<file path="src/rtl/fs_bus_arbiter_if.sv">
// Shared flash/SSRAM bus bundle: two Avalon-MM slave ports plus the pin-level bus.
// Latency: none, wires only.
// Backpressure: the per-port waitrequest signals carried here.
//
// Modports:
//   slave  - the arbiter side (Avalon commands in, read returns out, pins out)
//   master - the system side (Avalon masters and pad logic)
interface fs_bus_arbiter_if #(
  parameter int SR_AW  = 20,
  parameter int FL_AW  = 26,
  parameter int ADDR_W = 27
);
  // SSRAM Avalon port
  logic [SR_AW-1:0]  sr_address;
  logic              sr_read;
  logic              sr_write;
  logic [3:0]        sr_byteenable;
  logic [31:0]       sr_writedata;
  logic [31:0]       sr_readdata;
  logic              sr_readdatavalid;
  logic              sr_waitrequest;
  // Flash Avalon port
  logic [FL_AW-1:0]  fl_address;
  logic              fl_read;
  logic              fl_write;
  logic [15:0]       fl_writedata;
  logic [15:0]       fl_readdata;
  logic              fl_readdatavalid;
  logic              fl_waitrequest;
  // Pin-level shared bus
  logic [ADDR_W-1:0] fs_addr;
  logic [31:0]       fs_dq_out;
  logic              fs_dq_oe;
  logic [31:0]       fs_dq_in;
  logic              ssram_adsc_n;
  logic              ssram_ce_n;
  logic              ssram_oe_n;
  logic              ssram_we_n;
  logic [3:0]        ssram_be_n;
  logic              fl_ce_n;
  logic              fl_oe_n;
  logic              fl_we_n;

  modport slave (
    input  sr_address, sr_read, sr_write, sr_byteenable, sr_writedata,
    output sr_readdata, sr_readdatavalid, sr_waitrequest,
    input  fl_address, fl_read, fl_write, fl_writedata,
    output fl_readdata, fl_readdatavalid, fl_waitrequest,
    output fs_addr, fs_dq_out, fs_dq_oe,
    input  fs_dq_in,
    output ssram_adsc_n, ssram_ce_n, ssram_oe_n, ssram_we_n, ssram_be_n,
    output fl_ce_n, fl_oe_n, fl_we_n
  );

  modport master (
    output sr_address, sr_read, sr_write, sr_byteenable, sr_writedata,
    input  sr_readdata, sr_readdatavalid, sr_waitrequest,
    output fl_address, fl_read, fl_write, fl_writedata,
    input  fl_readdata, fl_readdatavalid, fl_waitrequest,
    input  fs_addr, fs_dq_out, fs_dq_oe,
    output fs_dq_in,
    input  ssram_adsc_n, ssram_ce_n, ssram_oe_n, ssram_we_n, ssram_be_n,
    input  fl_ce_n, fl_oe_n, fl_we_n
  );
endinterface

</file>
<file path="src/rtl/fs_bus_arbiter.sv">
// Arbiter and timing controller for the shared flash/SSRAM pin bus.
// Latency: SSRAM read accept-to-valid SR_RD_LAT+2; flash read accept-to-valid FL_RD_WAIT+2.
// Backpressure: one transaction in flight; waitrequest drops for one cycle only when the port is granted in IDLE.
//
// Ports: clk_clk (single rising-edge clock), reset_reset_n (async, active low),
//   bus (fs_bus_arbiter_if.slave): SSRAM/flash Avalon ports and the shared pins.
// Optional feature macro FS_SR_PRIORITY_EN: SSRAM wins every tie (flash may starve);
//   when undefined, ties are broken round-robin with SSRAM first after reset.
module fs_bus_arbiter #(
  parameter int SR_AW      = 20,
  parameter int FL_AW      = 26,
  parameter int ADDR_W     = 27,
  parameter int SR_RD_LAT  = 2,
  parameter int FL_RD_WAIT = 8,
  parameter int FL_WR_WAIT = 8
) (
  input  logic              clk_clk,
  input  logic              reset_reset_n,
  fs_bus_arbiter_if.slave   bus
);

  localparam int CNT_W = $clog2(64);
  localparam logic [CNT_W-1:0] SR_LD    = CNT_W'(SR_RD_LAT - 1);
  localparam logic [CNT_W-1:0] FL_RD_LD = CNT_W'(FL_RD_WAIT - 1);
  localparam logic [CNT_W-1:0] FL_WR_LD = CNT_W'(FL_WR_WAIT - 1);

  typedef enum logic [2:0] {
    ST_IDLE,
    ST_SR_ADS,
    ST_SR_WAIT,
    ST_FL_SETUP,
    ST_FL_PULSE,
    ST_FL_HOLD,
    ST_TURN
  } state_t;

  state_t            r_state;
  logic [CNT_W-1:0]  r_cnt;
  logic              r_wr;
  logic [ADDR_W-1:0] r_addr;
  logic [31:0]       r_dq_out;
  logic              r_dq_oe;
  logic              r_adsc_n, r_sr_ce_n, r_sr_oe_n, r_sr_we_n;
  logic [3:0]        r_be_n;
  logic              r_fl_ce_n, r_fl_oe_n, r_fl_we_n;
  logic [31:0]       r_sr_rd;
  logic [15:0]       r_fl_rd;
  logic              r_sr_rdv, r_fl_rdv;
`ifndef FS_SR_PRIORITY_EN
  logic              r_last_fl;  // 1 = flash was granted most recently
`endif

  logic              w_sr_req, w_fl_req;
  logic              w_gnt_sr, w_gnt_fl;
  logic              w_sr_acc, w_fl_acc;
  logic              w_turn_after_wr;
  logic [ADDR_W-1:0] w_sr_addr, w_fl_addr;

  assign w_sr_req = bus.sr_read | bus.sr_write;
  assign w_fl_req = bus.fl_read | bus.fl_write;

`ifdef FS_SR_PRIORITY_EN
  assign w_gnt_sr = w_sr_req;
  assign w_gnt_fl = w_fl_req & ~w_sr_req;
`else
  assign w_gnt_sr = w_sr_req & (~w_fl_req | r_last_fl);
  assign w_gnt_fl = w_fl_req & (~w_sr_req | ~r_last_fl);
`endif

  // Gating with the reset pin keeps waitrequest high while reset is held,
  // since the state register already reads IDLE during reset.
  assign w_sr_acc = (r_state == ST_IDLE) & reset_reset_n & w_gnt_sr;
  assign w_fl_acc = (r_state == ST_IDLE) & reset_reset_n & w_gnt_fl;

  // After an SSRAM write, only another pure SSRAM write may follow without a
  // turnaround; anything else pending means the bus direction may change.
  assign w_turn_after_wr = (bus.sr_read & ~bus.sr_write) | w_fl_req;

  assign w_sr_addr = ADDR_W'({bus.sr_address, 2'b00});
  assign w_fl_addr = ADDR_W'({bus.fl_address, 1'b0});

  // Strobes are recomputed every cycle for the state being entered, so each
  // state only lists the strobes it holds active.
  always_ff @(posedge clk_clk or negedge reset_reset_n) begin
    if (!reset_reset_n) begin
      r_state   <= ST_IDLE;
      r_cnt     <= '0;
      r_wr      <= 1'b0;
      r_addr    <= '0;
      r_dq_out  <= '0;
      r_dq_oe   <= 1'b0;
      r_adsc_n  <= 1'b1;
      r_sr_ce_n <= 1'b1;
      r_sr_oe_n <= 1'b1;
      r_sr_we_n <= 1'b1;
      r_be_n    <= 4'hF;
      r_fl_ce_n <= 1'b1;
      r_fl_oe_n <= 1'b1;
      r_fl_we_n <= 1'b1;
      r_sr_rd   <= '0;
      r_fl_rd   <= '0;
      r_sr_rdv  <= 1'b0;
      r_fl_rdv  <= 1'b0;
`ifndef FS_SR_PRIORITY_EN
      r_last_fl <= 1'b1;
`endif
    end else begin
      r_adsc_n  <= 1'b1;
      r_sr_ce_n <= 1'b1;
      r_sr_oe_n <= 1'b1;
      r_sr_we_n <= 1'b1;
      r_be_n    <= 4'hF;
      r_fl_ce_n <= 1'b1;
      r_fl_oe_n <= 1'b1;
      r_fl_we_n <= 1'b1;
      r_dq_oe   <= 1'b0;
      r_sr_rdv  <= 1'b0;
      r_fl_rdv  <= 1'b0;

      case (r_state)
        ST_IDLE: begin
          if (w_sr_acc) begin
            r_state   <= ST_SR_ADS;
            r_wr      <= bus.sr_write;
            r_addr    <= w_sr_addr;
            r_adsc_n  <= 1'b0;
            r_sr_ce_n <= 1'b0;
            if (bus.sr_write) begin
              r_sr_we_n <= 1'b0;
              r_be_n    <= ~bus.sr_byteenable;
              r_dq_oe   <= 1'b1;
              r_dq_out  <= bus.sr_writedata;
            end else begin
              r_be_n    <= 4'h0;
            end
`ifndef FS_SR_PRIORITY_EN
            r_last_fl <= 1'b0;
`endif
          end else if (w_fl_acc) begin
            r_state   <= ST_FL_SETUP;
            r_wr      <= bus.fl_write;
            r_addr    <= w_fl_addr;
            r_fl_ce_n <= 1'b0;
            if (bus.fl_write) begin
              r_dq_oe  <= 1'b1;
              r_dq_out <= {16'h0000, bus.fl_writedata};
            end
`ifndef FS_SR_PRIORITY_EN
            r_last_fl <= 1'b1;
`endif
          end
        end

        ST_SR_ADS: begin
          if (r_wr) begin
            r_state <= w_turn_after_wr ? ST_TURN : ST_IDLE;
          end else begin
            r_state   <= ST_SR_WAIT;
            r_cnt     <= SR_LD;
            r_sr_ce_n <= 1'b0;
            r_sr_oe_n <= 1'b0;
            r_be_n    <= 4'h0;
          end
        end

        ST_SR_WAIT: begin
          if (r_cnt == '0) begin
            r_sr_rd  <= bus.fs_dq_in;
            r_sr_rdv <= 1'b1;
            r_state  <= ST_TURN;
          end else begin
            r_cnt     <= r_cnt - 1'b1;
            r_sr_ce_n <= 1'b0;
            r_sr_oe_n <= 1'b0;
            r_be_n    <= 4'h0;
          end
        end

        ST_FL_SETUP: begin
          r_state   <= ST_FL_PULSE;
          r_cnt     <= r_wr ? FL_WR_LD : FL_RD_LD;
          r_fl_ce_n <= 1'b0;
          r_fl_oe_n <= r_wr;
          r_fl_we_n <= ~r_wr;
          r_dq_oe   <= r_wr;
        end

        ST_FL_PULSE: begin
          r_fl_ce_n <= 1'b0;
          r_dq_oe   <= r_wr;   // write data stays driven into the hold cycle
          if (r_cnt == '0) begin
            r_state <= ST_FL_HOLD;
            if (!r_wr) begin
              r_fl_rd  <= bus.fs_dq_in[15:0];
              r_fl_rdv <= 1'b1;
            end
          end else begin
            r_cnt     <= r_cnt - 1'b1;
            r_fl_oe_n <= r_wr;
            r_fl_we_n <= ~r_wr;
          end
        end

        ST_FL_HOLD: r_state <= ST_TURN;

        ST_TURN: r_state <= ST_IDLE;

        default: r_state <= ST_IDLE;
      endcase
    end
  end

  assign bus.sr_waitrequest   = ~w_sr_acc;
  assign bus.fl_waitrequest   = ~w_fl_acc;
  assign bus.sr_readdata      = r_sr_rd;
  assign bus.sr_readdatavalid = r_sr_rdv;
  assign bus.fl_readdata      = r_fl_rd;
  assign bus.fl_readdatavalid = r_fl_rdv;
  assign bus.fs_addr          = r_addr;
  assign bus.fs_dq_out        = r_dq_out;
  assign bus.fs_dq_oe         = r_dq_oe;
  assign bus.ssram_adsc_n     = r_adsc_n;
  assign bus.ssram_ce_n       = r_sr_ce_n;
  assign bus.ssram_oe_n       = r_sr_oe_n;
  assign bus.ssram_we_n       = r_sr_we_n;
  assign bus.ssram_be_n       = r_be_n;
  assign bus.fl_ce_n          = r_fl_ce_n;
  assign bus.fl_oe_n          = r_fl_oe_n;
  assign bus.fl_we_n          = r_fl_we_n;

endmodule
</file>
<file path="src/flat_wrapper.sv">
// flat-port wrapper written by rule: the top's interface ports become plain ports
module fs_bus_arbiter_flat 
#(
  parameter int SR_AW      = 20,
  parameter int FL_AW      = 26,
  parameter int ADDR_W     = 27,
  parameter int SR_RD_LAT  = 2,
  parameter int FL_RD_WAIT = 8,
  parameter int FL_WR_WAIT = 8
)
  (clk_clk, reset_reset_n, bus_sr_address, bus_sr_read, bus_sr_write, bus_sr_byteenable, bus_sr_writedata, bus_sr_readdata, bus_sr_readdatavalid, bus_sr_waitrequest, bus_fl_address, bus_fl_read, bus_fl_write, bus_fl_writedata, bus_fl_readdata, bus_fl_readdatavalid, bus_fl_waitrequest, bus_fs_addr, bus_fs_dq_out, bus_fs_dq_oe, bus_fs_dq_in, bus_ssram_adsc_n, bus_ssram_ce_n, bus_ssram_oe_n, bus_ssram_we_n, bus_ssram_be_n, bus_fl_ce_n, bus_fl_oe_n, bus_fl_we_n);
  fs_bus_arbiter_if #(.SR_AW(SR_AW), .FL_AW(FL_AW), .ADDR_W(ADDR_W)) bus_i ();
  input  logic clk_clk;
  input  logic reset_reset_n;
  input wire logic [$bits(bus_i.sr_address)-1:0] bus_sr_address;
  input wire logic [$bits(bus_i.sr_read)-1:0] bus_sr_read;
  input wire logic [$bits(bus_i.sr_write)-1:0] bus_sr_write;
  input wire logic [$bits(bus_i.sr_byteenable)-1:0] bus_sr_byteenable;
  input wire logic [$bits(bus_i.sr_writedata)-1:0] bus_sr_writedata;
  output wire logic [$bits(bus_i.sr_readdata)-1:0] bus_sr_readdata;
  output wire logic [$bits(bus_i.sr_readdatavalid)-1:0] bus_sr_readdatavalid;
  output wire logic [$bits(bus_i.sr_waitrequest)-1:0] bus_sr_waitrequest;
  input wire logic [$bits(bus_i.fl_address)-1:0] bus_fl_address;
  input wire logic [$bits(bus_i.fl_read)-1:0] bus_fl_read;
  input wire logic [$bits(bus_i.fl_write)-1:0] bus_fl_write;
  input wire logic [$bits(bus_i.fl_writedata)-1:0] bus_fl_writedata;
  output wire logic [$bits(bus_i.fl_readdata)-1:0] bus_fl_readdata;
  output wire logic [$bits(bus_i.fl_readdatavalid)-1:0] bus_fl_readdatavalid;
  output wire logic [$bits(bus_i.fl_waitrequest)-1:0] bus_fl_waitrequest;
  output wire logic [$bits(bus_i.fs_addr)-1:0] bus_fs_addr;
  output wire logic [$bits(bus_i.fs_dq_out)-1:0] bus_fs_dq_out;
  output wire logic [$bits(bus_i.fs_dq_oe)-1:0] bus_fs_dq_oe;
  input wire logic [$bits(bus_i.fs_dq_in)-1:0] bus_fs_dq_in;
  output wire logic [$bits(bus_i.ssram_adsc_n)-1:0] bus_ssram_adsc_n;
  output wire logic [$bits(bus_i.ssram_ce_n)-1:0] bus_ssram_ce_n;
  output wire logic [$bits(bus_i.ssram_oe_n)-1:0] bus_ssram_oe_n;
  output wire logic [$bits(bus_i.ssram_we_n)-1:0] bus_ssram_we_n;
  output wire logic [$bits(bus_i.ssram_be_n)-1:0] bus_ssram_be_n;
  output wire logic [$bits(bus_i.fl_ce_n)-1:0] bus_fl_ce_n;
  output wire logic [$bits(bus_i.fl_oe_n)-1:0] bus_fl_oe_n;
  output wire logic [$bits(bus_i.fl_we_n)-1:0] bus_fl_we_n;
  assign bus_i.sr_address = bus_sr_address;
  assign bus_i.sr_read = bus_sr_read;
  assign bus_i.sr_write = bus_sr_write;
  assign bus_i.sr_byteenable = bus_sr_byteenable;
  assign bus_i.sr_writedata = bus_sr_writedata;
  assign bus_sr_readdata = bus_i.sr_readdata;
  assign bus_sr_readdatavalid = bus_i.sr_readdatavalid;
  assign bus_sr_waitrequest = bus_i.sr_waitrequest;
  assign bus_i.fl_address = bus_fl_address;
  assign bus_i.fl_read = bus_fl_read;
  assign bus_i.fl_write = bus_fl_write;
  assign bus_i.fl_writedata = bus_fl_writedata;
  assign bus_fl_readdata = bus_i.fl_readdata;
  assign bus_fl_readdatavalid = bus_i.fl_readdatavalid;
  assign bus_fl_waitrequest = bus_i.fl_waitrequest;
  assign bus_fs_addr = bus_i.fs_addr;
  assign bus_fs_dq_out = bus_i.fs_dq_out;
  assign bus_fs_dq_oe = bus_i.fs_dq_oe;
  assign bus_i.fs_dq_in = bus_fs_dq_in;
  assign bus_ssram_adsc_n = bus_i.ssram_adsc_n;
  assign bus_ssram_ce_n = bus_i.ssram_ce_n;
  assign bus_ssram_oe_n = bus_i.ssram_oe_n;
  assign bus_ssram_we_n = bus_i.ssram_we_n;
  assign bus_ssram_be_n = bus_i.ssram_be_n;
  assign bus_fl_ce_n = bus_i.fl_ce_n;
  assign bus_fl_oe_n = bus_i.fl_oe_n;
  assign bus_fl_we_n = bus_i.fl_we_n;
  fs_bus_arbiter #(.SR_AW(SR_AW), .FL_AW(FL_AW), .ADDR_W(ADDR_W), .SR_RD_LAT(SR_RD_LAT), .FL_RD_WAIT(FL_RD_WAIT), .FL_WR_WAIT(FL_WR_WAIT)) u_core (.clk_clk(clk_clk), .reset_reset_n(reset_reset_n), .bus(bus_i));
endmodule
</file>
<file path="config.mk">
export PLATFORM = ihp-sg13g2
export DESIGN_NAME = fs_bus_arbiter_flat
export DESIGN_NICKNAME = d
export VERILOG_FILES = /design/src/rtl/fs_bus_arbiter_if.sv /design/src/rtl/fs_bus_arbiter.sv /design/src/flat_wrapper.sv
export SDC_FILE = /design/constraint.sdc
export NUM_CORES = 1
export LEC_CHECK = 0
export BUFFER_PORTS_ARGS = -buffer_cell sg13g2_buf_4
export CAP_MARGIN = 20
export CORE_ASPECT_RATIO = 2
export CORE_MARGIN = 20
export CORE_UTILIZATION = 45
export DETAILED_ROUTE_END_ITERATION = 8
export PLACE_DENSITY = 0.76
export SYNTH_ARGS = -nofsm -noshare
export SYNTH_HDL_FRONTEND = slang
export SYNTH_SLANG_ARGS = --single-unit
</file>
<file path="constraint.sdc">
create_clock -name clk_clk -period 1.62 [get_ports clk_clk]
set_input_delay 0.081 -clock clk_clk [delete_from_list [all_inputs] [get_ports clk_clk]]
set_output_delay 0.081 -clock clk_clk [all_outputs]
set_load 0.03 [all_outputs]
</file>
* Word level (Yosys, flattened, before mapping)
Cells that the tools add are included.
** Storage, ports and cells
- Flip-flop bits (word level) :: 132
- Word-level logic and storage cells :: 113
- Input bits :: 136
** Cells by class
- Reductions and logical operators :: 13
- Bitwise gates (word level) :: 19
- Equality and inequality tests :: 11
- Muxes and demuxes :: 50
- Add/subtract/negate cells :: 1
** Operators by type and width (number)
- two-way mux 32 bit :: 4
- two-way mux 27 bit :: 2
- two-way mux 1 bit :: 23
- two-way mux 3 bit :: 6
- case mux 3 bit (6 select lines) :: 1
- case mux 6 bit (3 select lines) :: 1
- two-way mux 4 bit :: 4
- two-way mux 6 bit :: 2
- case mux 4 bit (3 select lines) :: 1
- case mux 1 bit (2 select lines) :: 5
- AND reduction 3 bit :: 3
- NOT 1 bit :: 7
- AND 1 bit :: 6
- == test 3 x 2 -> 1 bit, second input constant :: 2
- == test 3 bit, second input constant :: 2
- logical NOT 6 bit :: 1
- != test 2 bit, second input constant :: 3
- subtractor 6 x 1 -> 6 bit, second input constant :: 1
- OR 1 bit :: 5
- != test 2 x 1 -> 1 bit, second input constant :: 2
- NOT 4 bit :: 1
- AND reduction 2 bit :: 2
- AND reduction 4 bit :: 1
- nonzero test 2 bit :: 2
- other kinds (6) :: 7

* Logic depth before layout (Yosys ltp)
- Depth after elaboration :: 8
- Gate-level depth with buffers :: 10

* Worst setup path after synthesis
Ideal clock, no wire load.
- Path type :: register to register
- From :: register u_core.r_state[2]
- To :: register u_core.r_dq_out[0] (netlist: u_core.bus.fs_dq_out[0])
- Cell stages (with the launch flop) :: 10
- Buffers on the path :: 3
- Arrival :: 1.082 ns
- Setup time :: 0.122 ns
- Slack :: 0.415 ns
- Path through :: dfrbpq_1 -> buf_8 -> nor3_2 -> and2_2 -> nand3_1 -> buf_4 -> inv_8 -> buf_8 -> mux2_1 -> mux2_1
** On the way
- Longest elaborated chain between the ends :: 5
- Elaborated cells between the ends (all ways) :: 9
- Those cells by class :: eq/ne: 1; mux: 1; bitwise: 3; reduce/logical: 4
** Ends and longest elaborated chain
- start, declared :: RTL line fs_bus_arbiter.sv:37 : state_t r_state;
- start signal, assigned :: RTL line fs_bus_arbiter.sv:156 : r_state <= w_turn_after_wr ? ST_TURN : ST_IDLE;
- logical NOT 3 bit (*) :: RTL line fs_bus_arbiter.sv:72, fs_bus_arbiter.sv:73, fs_bus_arbiter.sv:120
- AND 1 bit :: RTL line fs_bus_arbiter.sv:72, fs_bus_arbiter.sv:73
- AND 1 bit, on equally long branches :: RTL line fs_bus_arbiter.sv:72, fs_bus_arbiter.sv:73
- != test 2 bit (no source line) or nonzero test 2 bit (tied branches)
- AND reduction 4 bit (no source line)
- end signal, assigned :: RTL line fs_bus_arbiter.sv:132 : r_dq_out <= bus.sr_writedata;
- end signal, assigned :: RTL line fs_bus_arbiter.sv:146 : r_dq_out <= {16'h0000, bus.fl_writedata};
- end, declared :: RTL line fs_bus_arbiter.sv:41 : logic [31:0] r_dq_out;
Mark *: on every way between the ends. The rest lies on a longest branch, timed or not.
A chain may end at the register's enable or synchronous reset.

* Worst setup path in the final report
- From :: register u_core.r_state[0]
- To :: register u_core.r_dq_out[16] (netlist: u_core.bus.fs_dq_out[16])
Same word-level chain as after synthesis.

==> reports/metrics.csv <==
stage,metric,value,unit
run_status,status,"complete, but fails checks",
run_status,failing checks,fanout limit,
clock_network,clk buf depth,3,
clock_network,CTS tree,done,
sta,Final period util,0.946,
floorplan,Rows,56,
floorplan,Well Taps,0,
clock_network,clk slew on worst S/H paths,30,ps
drt,via count,5659,
grt,first-pass GRT wire length,48500,um
synthesis,leading area contributor after synthesis,dfrbpq_1,
floorplan,Initial Utilization,0.461,
layout,"Core Util, Final",0.784,
place,DP Cell Count,775,
clock_network,latest clock arrival within the worst-skew pair,370,ps
run,Max-cap violations,0,
power,Cell Pwr Density,892,mW/mm2
sta,final hold viol count,0,
synthesis,"Seq/Total Area, Yosys",0.611,
grt,antenna violations before repair,0,
critical_path,CP startpoint kind,flop,
floorplan,io pins,259,
clock_network,Clock Tree Root,buf_8,
sta,setup TNS,0,ps
power,total power,15.9,mW
place,post-DP HPWL,22000,um
drt,Metal2 wire length,16400,um
sta,Final Skew,11.2,ps
drt,drt pass-1 iters,4,
power,maximum vdd drop,0.0161,V
sta,f_max,0.652,GHz
floorplan,Die ar.,0.0379,mm2
synthesis,Avg Inst Size Synth,21.5,um2
sta,"Setup violations, final",0,
sta,max_slew headroom,0.869,
synthesis,top post-synthesis cells by area,"dfrbpq_1 (61%), mux2_1 (15%), o21ai_1 (4.1%)",
grt,vias in the first global route,5910,
synthesis,synthesized area,0.0105,mm2
layout,ant diodes,0,
synthesis,Syn Inst Count,489,
drt,Metal4 wire length,1430,um
synthesis,top-area cell type share of the netlist area,0.611,
synthesis,"flops & latches, synth",131,
place,Buffers on Ports,257,
floorplan,Placeable Area,0.0228,mm2
layout,Layout area overhead,70.0,%
critical_path,"Worst Path Class, Setup",flop to flop,
clock_network,total CTS buffers,49,
sta,max-slew violations,0,
drt,Total Wirelength,33400,um
synthesis,Synth warnings,1,
drt,top routing layer in use,Metal5,
hold_path,Hold WC Path Type,input pin to flop,
sta,max-fanout violation count,1,
drt,Post-route DRC,0,
sta,Final min period,1530,ps
critical_path,crit end category,flop,
synthesis,prevailing post-synth register cell,dfrbpq_1,
drt,ANT nets after route,0,
drt,Iter 0 DRT Violations,313,
critical_path,maximum fanout along the worst path,6,
critical_path,arrival time worst endpoint,1780,ps
layout,Non-Filler Instances,955,
drt,Metal3 routed WL,15500,um
layout,# nets final,1090,
sta,Worst Tran Pin Value,327,ps
drt,DR WL/cell,35.0,um
floorplan,DIE HEIGHT,256,um
clock_network,H-tree levels,5,
grt,gr usage total,0.119,
clock_network,Clock Sink Count,131,
layout,share of cells above drive strength 1,0.337,
synthesis,synth unique cells,31,
drt,Via density,5.93,
floorplan,Die W,148,um
critical_path,Worst Path Required,1870,ps
synthesis,Synth Net Count,625,
grt,GRT overflow,0,
grt,largest net degree at the start of global routing,17,
power,leakage power,548,nW
place,GP Congestion,0.629,
==> critical path, stage by stage, from the launching register on <==
cell and delay, ps:
dfrbpq_1 210, nor3_2 130, and2_2 160, nand3_1 100, buf_4 110, inv_8 30
buf_2 90, nand3_1 110, o21ai_1 70, dlygate4sd3_1 400
==> routing by layer <==
layer	global-route usage	up-vias
Metal2	0.303	2693
Metal1	-	2716
Metal5	0	-
Metal3	0.185	238
Metal4	0.00353	12
==> Yosys cell counts (all sizes together) (5+ instances only) <==
cell type	n
a21oi	17
a22oi	23
and2	13
buf	33
dfrbpq	131
inv	63
mux2	87
nand2	13
nand2b	5
nand3	20
nor2	8
o21ai	48
==> flip-flops by register name (all words and copies together) (netlist names) <==
| register | flops |
|---|---|
| u_core.bus.fl_oe_n | 1 |
| u_core.bus.ssram_adsc_n | 1 |
| u_core.bus.fs_addr | 26 |
| u_core.r_wr | 1 |
| u_core.bus.fl_readdata | 16 |
| u_core.bus.fl_ce_n | 1 |
| u_core.bus.sr_readdatavalid | 1 |
| u_core.bus.fs_dq_out | 32 |
| u_core.r_last_fl | 1 |
| u_core.r_state | 3 |
| u_core.bus.sr_readdata | 32 |
| u_core.bus.ssram_be_n | 4 |
| u_core.bus.fl_readdatavalid | 1 |
| u_core.bus.ssram_we_n | 1 |
| u_core.bus.ssram_ce_n | 1 |
| u_core.bus.fs_dq_oe | 1 |
| u_core.bus.fl_we_n | 1 |
| u_core.r_cnt | 6 |
| u_core.bus.ssram_oe_n | 1 |
==> layout by cell type, fill, tap and decap left out, types with 2 or more instances in the layout <==
cell	synthesis	layout
dfrbpq_1	131	131
nor3_2	1	2
nand3b_1	4	4
dlygate4sd3_1	0	127
nand3_1	20	20
a221oi_1	2	2
nor2b_1	3	3
nor2_1	7	7
nand2_1	13	12
buf_16	1	16
o21ai_1	48	48
and2_1	12	12
a21oi_1	17	17
a22oi_1	23	23
mux2_1	87	87
nand2b_1	5	5
a21o_1	4	4
buf_8	8	33
buf_4	7	259
nand4_1	2	2
or4_1	3	3
nor4_1	3	3
buf_1	10	54
or2_1	2	2
buf_2	7	7
inv_1	62	65
==> final timing paths <==
path,slack [ps],to,start,cells past startpoint
max,90,u_core.bus.fs_dq_out[16]$_DFFE_PN0P_,u_core.r_state[0]$_DFFE_PN0P_,9
min,20,u_core.bus.fs_dq_out[4]$_DFFE_PN0P_,bus_sr_writedata[4],3
max reg2reg,90,u_core.bus.fs_dq_out[16]$_DFFE_PN0P_,u_core.r_state[0]$_DFFE_PN0P_,9
min reg2reg,280,u_core.r_cnt[5]$_DFFE_PN0P_,u_core.r_cnt[5]$_DFFE_PN0P_,2
max in group asynchronous,750,u_core.bus.fs_addr[10]$_DFFE_PN0P_,reset_reset_n,5
min in group asynchronous,90,u_core.r_state[2]$_DFFE_PN0P_,reset_reset_n,2
==> power by group <==
part | switching, mW | internal (mW)
registers | 0.590 | 6.20
logic | 2.59 | 2.37
clock network | 1.25 | 2.93
total | 4.43 | 11.5
==> metrics by stage <==
step | worst slack (ps) | instance area, um2 | hold WS (ps)
2_1_floorplan | 415 | 10500 | 178
3_3_place_gp | 229 | 14200 | 253
3_5_place_dp | 179 | 14200 | 255
4_1_cts | 8.53 | 17800 | 0.238
5_1_grt | -9.73 | 17900 | 3.01
6_report | 87.3 | 17900 | 23.6
==> repair_timing <==
action,4_1_cts,5_1_grt
setup endpoints to repair,0,8
endpoints found under the hold margin,107,2
setup buffers,0,1
hold buffers,125,2
resized for setup,0,5
==> area by class of cell <==
cell class | instances | area, um2
inverter | 63 | 356
multi-input combinational | 261 | 3260
clock buffer | 49 | 1500
fill | 696 | 4910
sequential | 131 | 6420
tie | 1 | 7.26
clock inverter | 3 | 16.3
timing repair buffer | 447 | 6290
==> kinds of logic after synthesis <==
logic type | Yosys count | synth area share
muxes | 87 | 0.150
DFF | 131 | 0.611
and+or+nand+nor | 80 | 0.0717
other | 1 | 0.000691
AOI/OAI and AO/OA | 94 | 0.0875
buffers and inverters | 96 | 0.0788
No activity file was read; power rests on OpenSTA's default activity.
